File: src/rtl/framebuffer_reader.sv
// Framebuffer scan-out reader: fetches one frame of 32-bit words over an
// Avalon-MM read master and presents them as a framed Avalon-ST pixel stream.
module framebuffer_reader #(
  parameter int H_PIXELS   = 640,
  parameter int V_LINES    = 480,
  parameter int FIFO_DEPTH = 64
) (
  input  logic        clk,
  input  logic        reset_n,
  input  logic        enable,
  input  logic [31:0] base_addr,
  output logic [31:0] m_address,
  output logic        m_read,
  input  logic        m_waitrequest,
  input  logic [31:0] m_readdata,
  input  logic        m_readdatavalid,
  output logic [23:0] out_data,
  output logic        out_valid,
  input  logic        out_ready,
  output logic        out_sop,
  output logic        out_eop,
  output logic        frame_done,
  output logic [1:0]  dbg_state
);

  // Handshakes: an Avalon-MM request transfers on a cycle with m_read=1 and
  // m_waitrequest=0 (address/read held otherwise); a pixel transfers on a
  // cycle with out_valid=1 and out_ready=1; out_valid never waits on out_ready.

  localparam int NPIX = H_PIXELS * V_LINES;
  localparam int PCW  = (NPIX > 1) ? $clog2(NPIX) : 1;
  localparam int AW   = $clog2(FIFO_DEPTH);
  localparam int OW   = AW + 1;
  localparam logic [PCW-1:0] LAST_PIX = PCW'(NPIX - 1);
  localparam logic [OW:0]    DEPTH_C  = (OW + 1)'(FIFO_DEPTH);

  typedef enum logic [1:0] {
    S_IDLE  = 2'd0,
    S_FETCH = 2'd1,
    S_DRAIN = 2'd2
  } state_t;

  state_t         state_q, state_d;
  logic [31:0]    addr_q, addr_d;
  logic [PCW-1:0] req_cnt_q, req_cnt_d;
  logic [OW-1:0]  outst_q, outst_d;
  logic [AW-1:0]  wr_ptr_q, wr_ptr_d;
  logic [AW-1:0]  rd_ptr_q, rd_ptr_d;
  logic [OW-1:0]  fifo_cnt_q, fifo_cnt_d;
  logic [PCW-1:0] pix_cnt_q, pix_cnt_d;
  logic           frame_done_q, frame_done_d;
  logic [23:0]    fifo_mem [FIFO_DEPTH];

  logic issue;
  logic ret;
  logic pop;
  logic credit_ok;
  logic start_frame;
  logic unused_hi;

  assign unused_hi = ^m_readdata[31:24];

  // Outstanding plus buffered words bound the FIFO occupancy, so this credit
  // test is what guarantees the FIFO can never overflow.
  assign credit_ok   = (({1'b0, outst_q} + {1'b0, fifo_cnt_q}) < DEPTH_C);
  assign issue       = m_read && !m_waitrequest;
  // Returns with nothing outstanding are stale (issued before a reset) and dropped.
  assign ret         = m_readdatavalid && (outst_q != '0);
  assign pop         = out_valid && out_ready;
  assign start_frame = (state_q == S_IDLE) && enable;

  // ---------------- request FSM: state register ----------------
  always_ff @(posedge clk or negedge reset_n) begin
    if (!reset_n) begin
      state_q <= S_IDLE;
    end else begin
      state_q <= state_d;
    end
  end

  // ---------------- request FSM: next state ----------------
  always_comb begin
    state_d = state_q;
    case (state_q)
      S_IDLE: begin
        if (enable) begin
          state_d = S_FETCH;
        end
      end
      S_FETCH: begin
        if (issue && (req_cnt_q == LAST_PIX)) begin
          state_d = S_DRAIN;
        end
      end
      S_DRAIN: begin
        if (outst_q == '0) begin
          state_d = S_IDLE;
        end
      end
      default: state_d = S_IDLE;
    endcase
  end

  // ---------------- request FSM: outputs ----------------
  always_comb begin
    m_read    = 1'b0;
    dbg_state = state_q;
    if (state_q == S_FETCH) begin
      m_read = credit_ok;
    end
  end

  assign m_address = addr_q;

  // ---------------- request-side counters ----------------
  always_comb begin
    addr_d    = addr_q;
    req_cnt_d = req_cnt_q;
    if (start_frame) begin
      addr_d    = base_addr;
      req_cnt_d = '0;
    end else if (issue) begin
      addr_d    = addr_q + 32'd4;
      req_cnt_d = (req_cnt_q == LAST_PIX) ? '0 : req_cnt_q + PCW'(1);
    end
  end

  always_comb begin
    outst_d = outst_q;
    case ({issue, ret})
      2'b10:   outst_d = outst_q + OW'(1);
      2'b01:   outst_d = outst_q - OW'(1);
      default: outst_d = outst_q;
    endcase
  end

  always_ff @(posedge clk or negedge reset_n) begin
    if (!reset_n) begin
      addr_q    <= '0;
      req_cnt_q <= '0;
      outst_q   <= '0;
    end else begin
      addr_q    <= addr_d;
      req_cnt_q <= req_cnt_d;
      outst_q   <= outst_d;
    end
  end

  // ---------------- pixel FIFO (first-word-fall-through) ----------------
  always_comb begin
    wr_ptr_d   = wr_ptr_q;
    rd_ptr_d   = rd_ptr_q;
    fifo_cnt_d = fifo_cnt_q;
    if (ret) begin
      wr_ptr_d = wr_ptr_q + AW'(1);
    end
    if (pop) begin
      rd_ptr_d = rd_ptr_q + AW'(1);
    end
    case ({ret, pop})
      2'b10:   fifo_cnt_d = fifo_cnt_q + OW'(1);
      2'b01:   fifo_cnt_d = fifo_cnt_q - OW'(1);
      default: fifo_cnt_d = fifo_cnt_q;
    endcase
  end

  always_ff @(posedge clk) begin
    if (ret) begin
      fifo_mem[wr_ptr_q] <= m_readdata[23:0];
    end
  end

  always_ff @(posedge clk or negedge reset_n) begin
    if (!reset_n) begin
      wr_ptr_q   <= '0;
      rd_ptr_q   <= '0;
      fifo_cnt_q <= '0;
    end else begin
      wr_ptr_q   <= wr_ptr_d;
      rd_ptr_q   <= rd_ptr_d;
      fifo_cnt_q <= fifo_cnt_d;
    end
  end

  // ---------------- output framing ----------------
  // The stream side counts its own pixels so framing follows accepted pixels,
  // independent of how far ahead the request side has run.
  always_comb begin
    pix_cnt_d    = pix_cnt_q;
    frame_done_d = 1'b0;
    if (pop) begin
      if (pix_cnt_q == LAST_PIX) begin
        pix_cnt_d    = '0;
        frame_done_d = 1'b1;
      end else begin
        pix_cnt_d = pix_cnt_q + PCW'(1);
      end
    end
  end

  always_ff @(posedge clk or negedge reset_n) begin
    if (!reset_n) begin
      pix_cnt_q    <= '0;
      frame_done_q <= 1'b0;
    end else begin
      pix_cnt_q    <= pix_cnt_d;
      frame_done_q <= frame_done_d;
    end
  end

  assign out_valid  = (fifo_cnt_q != '0);
  assign out_data   = fifo_mem[rd_ptr_q];
  assign out_sop    = out_valid && (pix_cnt_q == '0);
  assign out_eop    = out_valid && (pix_cnt_q == LAST_PIX);
  assign frame_done = frame_done_q;

endmodule

File: config.mk
export PLATFORM = ihp-sg13g2
export DESIGN_NAME = framebuffer_reader
export DESIGN_NICKNAME = d
export VERILOG_FILES = /design/src/rtl/framebuffer_reader.sv
export SDC_FILE = /design/constraint.sdc
export NUM_CORES = 2
export LEC_CHECK = 0
export ABC_CLOCK_PERIOD_IN_PS = 2100
export BUFFER_PORTS_ARGS = -buffer_cell sg13g2_buf_2
export CAP_MARGIN = 20
export CORE_MARGIN = 20
export CORE_UTILIZATION = 52
export DETAILED_ROUTE_END_ITERATION = 8
export PLACE_DENSITY = 0.69
export RECOVER_POWER = 25
export SLEW_MARGIN = 15
export SYNTH_ARGS = -nofsm -noshare
export SYNTH_HDL_FRONTEND = slang
export SYNTH_SLANG_ARGS = --single-unit
export TNS_END_PERCENT = 1
File: constraint.sdc
create_clock -name clk -period 2.1 [get_ports clk]
set_input_delay 0.525 -clock clk [delete_from_list [all_inputs] [get_ports clk]]
set_output_delay 0.525 -clock clk [all_outputs]
set_load 0.01 [all_outputs]
File: ihp-sg13g2_excerpts/config.mk
# Some lines of ihp-sg13g2/config.mk
# The design's config.mk overrides what is set with ?=.
export DONT_USE_CELLS += \
sg13g2_lgcp_1 \
sg13g2_sighold \
sg13g2_slgcp_1 \
sg13g2_dfrbp_2
export IO_PLACER_V ?= Metal2
export IO_PLACER_H ?= Metal3
export MIN_ROUTING_LAYER    ?= Metal2
export MAX_ROUTING_LAYER    ?= Metal5
File: ihp-sg13g2_excerpts/tech.lef
# Some lines of ihp-sg13g2/lef/sg13g2_tech.lef
LAYER Metal1
  TYPE ROUTING ;
  DIRECTION HORIZONTAL ;
  PITCH 0.42 ;
  WIDTH 0.16 ;
END Metal1
LAYER Metal2
  TYPE ROUTING ;
  DIRECTION VERTICAL ;
  PITCH 0.48 ;
  WIDTH 0.20 ;
END Metal2
LAYER Metal3
  TYPE ROUTING ;
  DIRECTION HORIZONTAL ;
  PITCH 0.42 ;
  WIDTH 0.20 ;
END Metal3
LAYER Metal4
  TYPE ROUTING ;
  DIRECTION VERTICAL ;
  PITCH 0.48 ;
  WIDTH 0.20 ;
END Metal4
LAYER Metal5
  TYPE ROUTING ;
  DIRECTION HORIZONTAL ;
  PITCH 0.42 ;
  WIDTH 0.20 ;
END Metal5
# Some lines of ihp-sg13g2/lef/sg13g2_stdcell.lef
SITE CoreSite
  CLASS CORE ;
  SIZE 0.48 BY 3.78 ;
END CoreSite
File: ihp-sg13g2_excerpts/setRC.tcl
# Some lines of ihp-sg13g2/setRC.tcl
# Resistance in kohm and capacitance in pF, per um of wire. Final timing uses extracted values instead.
set_layer_rc -layer Metal2 -resistance 2.53519E-03 -capacitance 1.69121E-04
set_layer_rc -layer Metal3 -resistance 1.54329E-03 -capacitance 1.82832E-04
set_layer_rc -layer Metal4 -resistance 6.31424E-04 -capacitance 1.66454E-04
set_layer_rc -layer Metal5 -resistance 6.84051E-04 -capacitance 8.57431E-05
set_wire_rc -signal -resistance 2.07259E-03 -capacitance 1.73072E-04
set_wire_rc -clock -resistance 2.48603E-03 -capacitance 1.44812E-04
File: ihp-sg13g2_excerpts/cells.lib
/* An excerpt, not the whole library; the values are those that the flow read. It holds, for a
   selection of cell families, the type with the most total area after synthesis. Some cells of the
   worst setup path after layout are included. Delay tables are given for some arcs of that path,
   cut to the rows and columns near its slews and loads. Where several tables fit an arc's edges,
   the slowest sets its delay; tables that set no delay on this path are left out. Other cells,
   attributes and tables are omitted. */
/* ihp-sg13g2/lib/sg13g2_stdcell_typ_1p20V_25C.lib */
library (sg13g2_stdcell_typ_1p20V_25C) {
  delay_model : table_lookup;
  capacitive_load_unit (1,pf);
  leakage_power_unit : "1pW";
  time_unit : "1ns";
  voltage_unit : "1V";
  nom_temperature : 25;
  nom_voltage : 1.2;
  operating_conditions (sg13g2_stdcell_typ_1p20V_25C) {
    process : 1;
    temperature : 25;
    voltage : 1.2;
  }
  lu_table_template (TIMING_DELAY_7x7ds1) {
    variable_1 : input_net_transition;
    variable_2 : total_output_net_capacitance;
  }
  cell (sg13g2_a21oi_1) {
    area : 9.072;
    pin (Y) {
      direction : "output";
      function : "!((A1*A2)+B1)";
      timing () {
        related_pin : "A2";
        timing_sense : negative_unate;
        timing_type : combinational;
        cell_fall (TIMING_DELAY_7x7ds1) {
          index_1 ("0.0186, 0.0966");
          index_2 ("0.001, 0.0234");
          values ( \
            "0.0437264, 0.138243", \
            "0.0725252, 0.175583" \
          );
        }
      }
    }
    pin (A1) {
      direction : "input";
      capacitance : 0.00301392;
    }
    pin (A2) {
      direction : "input";
      capacitance : 0.00304949;
    }
    pin (B1) {
      direction : "input";
      capacitance : 0.00287829;
    }
  }
  cell (sg13g2_buf_16) {
    area : 45.36;
    pin (X) {
      direction : "output";
      function : "A";
      timing () {
        related_pin : "A";
        timing_sense : positive_unate;
        timing_type : combinational;
        cell_rise (TIMING_DELAY_7x7ds1) {
          index_1 ("0.0186, 0.0966");
          index_2 ("0.001, 0.3744");
          values ( \
            "0.0559696, 0.129942", \
            "0.09361, 0.168776" \
          );
        }
      }
    }
    pin (A) {
      direction : "input";
      capacitance : 0.0170499;
    }
  }
  cell (sg13g2_buf_8) {
    area : 23.5872;
    cell_leakage_power : 692.69;
    pin (X) {
      direction : "output";
      function : "A";
    }
    pin (A) {
      direction : "input";
      capacitance : 0.00856578;
    }
  }
  cell (sg13g2_dfrbpq_1) {
    area : 48.9888;
    cell_leakage_power : 510.516;
    pin (Q) {
      direction : "output";
      function : "IQ";
    }
    pin (CLK) {
      direction : "input";
      capacitance : 0.00276968;
    }
    pin (D) {
      direction : "input";
      capacitance : 0.00141962;
    }
    pin (RESET_B) {
      direction : "input";
      capacitance : 0.00508666;
    }
    ff (IQ,IQN) {
      clear : "RESET_B'";
      clocked_on : "CLK";
      next_state : "D";
    }
  }
  cell (sg13g2_dfrbpq_2) {
    area : 50.8032;
    pin (Q) {
      direction : "output";
      function : "IQ";
      timing () {
        related_pin : "CLK";
        timing_sense : non_unate;
        timing_type : rising_edge;
        cell_rise (TIMING_DELAY_7x7ds1) {
          index_1 ("0.0186, 0.0966");
          index_2 ("0.001, 0.0468");
          values ( \
            "0.167479, 0.239245", \
            "0.205028, 0.276785" \
          );
        }
      }
    }
    pin (CLK) {
      direction : "input";
      capacitance : 0.00277906;
    }
    pin (D) {
      direction : "input";
      capacitance : 0.00142328;
    }
    pin (RESET_B) {
      direction : "input";
      capacitance : 0.00513072;
    }
    ff (IQ,IQN) {
      clear : "RESET_B'";
      clocked_on : "CLK";
      next_state : "D";
    }
  }
  cell (sg13g2_mux2_1) {
    area : 18.144;
    cell_leakage_power : 246.339;
    pin (X) {
      direction : "output";
      function : "(!S*A0)+(S*A1)";
    }
    pin (A0) {
      direction : "input";
      capacitance : 0.00278055;
    }
    pin (A1) {
      direction : "input";
      capacitance : 0.00288461;
    }
    pin (S) {
      direction : "input";
      capacitance : 0.00505031;
    }
  }
  cell (sg13g2_mux4_1) {
    area : 38.1024;
    pin (X) {
      direction : "output";
      function : "(A0*(!S0*!S1))+(A1*(S0*!S1))+(A2*(!S0*S1))+(A3*(S0*S1))";
      timing () {
        related_pin : "S0";
        timing_sense : negative_unate;
        timing_type : combinational;
        when : "(A2 * !A3 * S1)";
        cell_fall (TIMING_DELAY_7x7ds1) {
          index_1 ("0.0186, 0.0966");
          index_2 ("0.001, 0.0234");
          values ( \
            "0.194835, 0.275779", \
            "0.234428, 0.315231" \
          );
        }
      }
    }
    pin (A0) {
      direction : "input";
      capacitance : 0.0027824;
    }
    pin (A1) {
      direction : "input";
      capacitance : 0.00275974;
    }
    pin (A2) {
      direction : "input";
      capacitance : 0.00278105;
    }
    pin (A3) {
      direction : "input";
      capacitance : 0.00284281;
    }
    pin (S0) {
      direction : "input";
      capacitance : 0.00824878;
    }
    pin (S1) {
      direction : "input";
      capacitance : 0.00501805;
    }
  }
  cell (sg13g2_o21ai_1) {
    area : 9.072;
    pin (Y) {
      direction : "output";
      function : "!((A1+A2)*B1)";
      timing () {
        related_pin : "B1";
        timing_sense : negative_unate;
        timing_type : combinational;
        when : "(!A1 * A2)";
        cell_fall (TIMING_DELAY_7x7ds1) {
          index_1 ("0.0186, 0.0966, 0.174");
          index_2 ("0.001, 0.0234");
          values ( \
            "0.0305325, 0.125421", \
            "0.0513187, 0.164905", \
            "0.0623565, 0.198658" \
          );
        }
      }
    }
    pin (A1) {
      direction : "input";
      capacitance : 0.00337155;
    }
    pin (A2) {
      direction : "input";
      capacitance : 0.0033406;
    }
    pin (B1) {
      direction : "input";
      capacitance : 0.00320963;
    }
  }
}
Word level (Yosys, flattened, before mapping). Memory sizes are Yosys's and may differ from the RTL's. Cells that the tools add are included.

Bits in registers: 99. Bits in writable memories: 1536. Logic and storage cells: 66. Memories: 1.

Memory list: fifo_mem (depth 64, width 24, read ports 1, clocked after memory_dff 0, wr ports 1, line 52) `logic [23:0] fifo_mem [FIFO_DEPTH];`.

Add/sub/neg operators: 10. Magnitude comparators: 1. Eq/ne operators: 11. Mux-type cells: 17. Reduce and logical (&&, ||, !) cells: 17.

Operator list (count): 2-to-1 mux 19 bit (4); 2-to-1 mux 32 bit (2); adder 19 x 1 -> 19 bit (second input constant) (2); == test 19 bit (second input constant) (2); adder 32 x 3 -> 32 bit (second input constant) (1); case mux 7 bit (2 select lines) (2); zero test 19 bit (1); adder 7 x 1 -> 7 bit (second input constant) (2); nonzero test 7 bit (2); subtractor 7 x 1 -> 7 bit (second input constant) (2); adder 6 x 1 -> 6 bit (second input constant) (2); adder 7 x 7 -> 8 bit (1); < comparator 8 x 7 -> 1 bit (second input constant) (1); logical AND 1 bit (7); zero test 7 bit (1); == test 2 x 1 -> 1 bit (second input constant) (3); == test 2 bit (second input constant) (3); 2-to-1 mux 2 bit (3); != test 2 bit (second input constant) (3); case mux 2 bit (3 select lines) (1); nonzero test 2 bit (3); 2-to-1 mux 1 bit (5); AND reduction 3 bit (1); zero test 2 bit (1); zero test 1 bit (1).

Longest topological paths before layout.
Depth after elaboration: 7. Mapped depth: 13.

Worst setup path after synthesis. No wires, ideal clock.

Kind: register to output. Start: reg rd_ptr_q[0]. End: out out_data[8]. Arrival time: 1298 ps. Path slack: 277 ps. Cell stages (with the launch flop): 9. Path buffers: 4. Cell sequence: dfrbpq_1 buf_4 buf_4 buf_4 buf_4 mux4_1 a22oi_1 a21oi_1 or4_1.

Longest elaborated chain between the ends: 1.

RTL lines: start, declared (line 48) `logic [AW-1:0] rd_ptr_q, rd_ptr_d;`; start signal, assigned (line 180) `rd_ptr_q <= rd_ptr_d;`; memory (64 x 24 bit); end, declared (line 17) `output logic [23:0] out_data,`.

Every way passes these cells.

Worst setup path after layout.
Start: reg rd_ptr_q[0]. End: out out_data[22].

Same word-level chain as after synthesis.

Use of the excerpt's cells after synthesis.
Cells by type: dfrbpq_1 (count 1635, total area 80096.7 µm²); mux2_1 (count 1576, total area 28594.9 µm²); mux4_1 (count 410, total area 15622.0 µm²); buf_8 (count 146, total area 3443.7 µm²); o21ai_1 (count 76, total area 689.5 µm²); a21oi_1 (count 42, total area 381.0 µm²); other types (30) (count 1226, total area 11751.6 µm²); all cells (count 5111, total area 140579.4 µm²).

Worst setup path after layout, arc by arc. With extracted wires. A load is pins plus wire; the timer also models wire resistance, so a delay can differ from the table's value at that load.

Kind: register to output. Clock arrival at the launching flip-flop: 0.4483 ns.

Arc by arc: dfrbpq_2 (pins CLK to Q, edges rise to rise, wire delay to the input 0.0000 ns, input slew 0.0244 ns, load capacitance 0.0292 pF, arc delay 0.2142 ns); buf_16 (pins A to X, edges rise to rise, wire delay to the input 0.0003 ns, input slew 0.0703 ns, load capacitance 0.0743 pF, arc delay 0.0941 ns); buf_2 (pins A to X, edges rise to rise, wire delay to the input 0.0021 ns, input slew 0.0332 ns, load capacitance 0.0296 pF, arc delay 0.1069 ns); buf_16 (pins A to X, edges rise to rise, wire delay to the input 0.0002 ns, input slew 0.0697 ns, load capacitance 0.1082 pF, arc delay 0.1005 ns); buf_8 (pins A to X, edges rise to rise, wire delay to the input 0.0051 ns, input slew 0.0420 ns, load capacitance 0.0856 pF, arc delay 0.0991 ns); buf_4 (pins A to X, edges rise to rise, wire delay to the input 0.0004 ns, input slew 0.0549 ns, load capacitance 0.0247 pF, arc delay 0.1096 ns); mux4_1 (pins S0 to X, edges rise to fall, wire delay to the input 0.0004 ns, input slew 0.0414 ns, load capacitance 0.0031 pF, arc delay 0.2141 ns); nor2b_1 (pins B_N to Y, edges fall to fall, wire delay to the input 0.0000 ns, input slew 0.0384 ns, load capacitance 0.0056 pF, arc delay 0.0786 ns); a21oi_1 (pins B1 to Y, edges fall to rise, wire delay to the input 0.0000 ns, input slew 0.0311 ns, load capacitance 0.0049 pF, arc delay 0.0722 ns); a21oi_1 (pins A2 to Y, edges rise to fall, wire delay to the input 0.0000 ns, input slew 0.0673 ns, load capacitance 0.0045 pF, arc delay 0.0774 ns); a22oi_1 (pins A2 to Y, edges fall to rise, wire delay to the input 0.0000 ns, input slew 0.0502 ns, load capacitance 0.0050 pF, arc delay 0.0973 ns); o21ai_1 (pins B1 to Y, edges rise to fall, wire delay to the input 0.0000 ns, input slew 0.0984 ns, load capacitance 0.0200 pF, arc delay 0.1480 ns); buf_4 (pins A to X, edges fall to fall, wire delay to the input 0.0006 ns, input slew 0.1508 ns, load capacitance 0.0167 pF, arc delay 0.1283 ns); buf_2 (pins A to X, edges fall to fall, wire delay to the input 0.0006 ns, input slew 0.0321 ns, load capacitance 0.0126 pF, arc delay 0.0828 ns).

Arrival time: 2.0815 ns. Required time: 1.5750 ns. Path slack: -0.5065 ns.

==> flow_summary.toml <==
[status]
outcome = "complete, but fails checks"
violations = "max-fanout violations, negative setup slack"

[logic_synthesis]
ys_top_cells_by_area = "dfrbpq_1 (57%), mux2_1 (20%), mux4_1 (11%)"
avgSynthCellArea_um2 = 27.5
yosysWarnings = 1
ys_types = 36
syn_inst = 5111
synthFlopType = "dfrbpq_1"
synth_area_um2 = 141000
synth_common_cells = "dfrbpq_1 (1,635), mux2_1 (1,576), mux4_1 (410)"
synth_mux_area_frac = 0.315
yosys.area_share.simple = 0.0349
yosysTopAreaCell = "dfrbpq_1"
yosysMostFrequentCell = "dfrbpq_1"
yosysSeqAreaShare = 0.570
synth_comb_area_leader = "multiplexers"
ys_seq_elements = 1635
yosys.area_share.xor_xnor = 0.00640
yosys.area.top_type_share = 0.570
synth_compound_area_frac = 0.0169

[detailed_routing]
via_per_inst = 6.09
ant_nets = 0
drt_iter0_drc = 1783
route.detailed.drc = 0
drt_pass1_iterations = 5
wirelength_um = 267000
wl_per_cell_um = 36.1
dr_total_vias = 45023

[power]
power_density_nw_per_um2 = 669
p_clk_frac = 0.248
comb_power_share = 0.254
p_leak_nw = 7470
ir_worst_vdd_mv = 12.2
seqPwrFrac = 0.498
power.switching_w = 0.0233
intPower_w = 0.0895
switching_share = 0.207

[critical_path]
critPathMaxFanout = 8
start_kind = "flop"
path_class = "flop to primary output"
arrival_ps = 2080
endpoint_kind = "primary output"
critical_path_required_ps = 1570

[timing]
period_share = 1.24
tightest_slew_ps = 802
fin_crit_ps = 2610
drv_fanout = 1
worst_slack_ps = -506
rsz0062_at_grt = "yes"
setup_violations = 431
fin_tns_setup_ps = -25750
finalClockSkew_ps = 13.2
hold_viol = 0
slew_viol_final = 0
max_freq_mhz = 384
relSlewSlack = 0.680

[global_routing]
grt_pass1_wl_um = 393000
overflow = 0
grt_max_degree = 17
antenna_found_initial = 1
gr-usage-all-layers = 0.108
grt_pass1_vias = 49416

[cts]
htreeDepth = 5
clock_latency_ps = 450
cts_tree = "built"
cts_max_path_buffers = 4
cts.sinks = 1635
cts_inserted_buffers = 254
cts_root_buf = "buf_16"
cts.clk_slew.worst_paths_ps = 20

[cells_and_area]
fin_cells = 7398
drive_above_1_share = 0.119
area_growth_pct = 19.9
nNetsFinal = 7456
final_core_utilization = 0.632
antenna_cells = 0

[floorplan]
fp.dieH_um = 560
die_w_um = 560
die_area_um2 = 314000
coreArea_um2 = 267000
ios = 133
taps = 0
initial_core_util = 0.527
num_rows = 136

[job]
drv_cap = 0

[worst_hold_path]
hold_path_class = "primary input to flop"

[place]
finalWeightedCongestion = 0.473
dp_hpwl_um = 203000
port-buffer-count = 124
dp_cells = 7122
-- path summary, 6_finish.rpt --
kind	startpoint	endpoint	slack, ps	depth (start not counted)
hold / removal	base_addr[25]	m_address[25]	230	3
max in group asynchronous	reset_n	pix_cnt_q[6]	1000	4
hold reg to reg	pix_cnt_q[10]	pix_cnt_q[10]	280	1
setup reg to reg	outst_q[5]	fifo_mem[35][2]	-120	9
min in group asynchronous	reset_n	m_address[30]	420	1
setup / recovery	rd_ptr_q[0]	out_data[22]	-510	13
-- power groups by stage --
stage	combinational [W]	clock (W)	sequential [W]
4_1_cts	0.0286	0.0281	0.0562
3_3_place_gp	0.0277	0	0.0562
6_report	0.0287	0.0280	0.0561
3_5_place_dp	0.0280	0	0.0565
5_1_grt	0.0304	0.0292	0.0567
2_1_floorplan	0.0201	0	0.0553
-- critical path: stages (launching register included) --
cell	delay (ps)
dfrbpq_2	210
buf_16	90
buf_2	110
buf_16	100
buf_8	100
buf_4	110
mux4_1	210
nor2b_1	80
a21oi_1	70
a21oi_1	80
a22oi_1	100
o21ai_1	150
buf_4	130
buf_2	80
-- sequential cells by signal, summed over array words and instances, names as in the netlist --
name	cells
fifo_cnt_q	7
pix_cnt_q	19
m_address	32
rd_ptr_q	6
wr_ptr_q	6
frame_done	1
outst_q	7
fifo_mem	1536
dbg_state	2
req_cnt_q	19
-- area by class of cell --
| cell class | instances | area (µm²) |
|---|---|---|
| clock buffer | 268 | 12200 |
| fill | 11856 | 98400 |
| tie | 1536 | 11100 |
| multi-input combinational | 2831 | 52500 |
| timing repair buffer | 1091 | 12500 |
| sequential | 1635 | 80100 |
| inverter | 37 | 207 |
-- cells by family (layout without fill, tap and decap cells) --
logic type      after synthesis  in the layout
mux                        1986           1986
flops                      1635           1635
simple gates                548            548
buf+inv                     644           1396
xor+xnor                     62             62
compound gates              235            235
other cells                   1           1536
-- per-layer routing --
metal,track usage,wire (µm)
Metal4,0.000893,3990
Metal2,0.254,140000
Metal5,0,54
Metal3,0.183,123000
-- through the flow --
step / area [µm²] / hold slack, ps / setup slack (ps) / total power, W
detailed placement: 156000 / 282 / -674 / 0.0845
finish: 169000 / 234 / -506 / 0.113
floorplan: 152000 / 266 / 277 / 0.0754
global route: 169000 / 96.6 / -726 / 0.116
CTS: 169000 / 100 / -651 / 0.113
global placement: 156000 / 281 / -388 / 0.0839
-- placed cells by master, fill, tap and decap left out, drive strengths merged --
cell type / count
a21o: 4
a21oi: 42
a221oi: 9
a22oi: 104
and2: 34
and3: 4
and4: 11
buf: 1359
dfrbpq: 1635
inv: 37
mux2: 1576
mux4: 410
nand2: 151
nand2b: 26
nand3: 43
nand3b: 7
nand4: 26
nor2: 111
nor2b: 36
nor3: 44
nor4: 23
o21ai: 76
or2: 8
or3: 7
or4: 17
tiehi: 1536
xnor2: 38
xor2: 24
-- repair_timing --
action | 4_1_cts | 5_1_grt
gates resized for setup | 84 | 43
setup buffers | 4 | 6
pin swaps | 30 | 23
setup endpoints to repair | 28 | 213
hold buffers | 0 | 0
No activity file was read; power rests on OpenSTA's default activity.
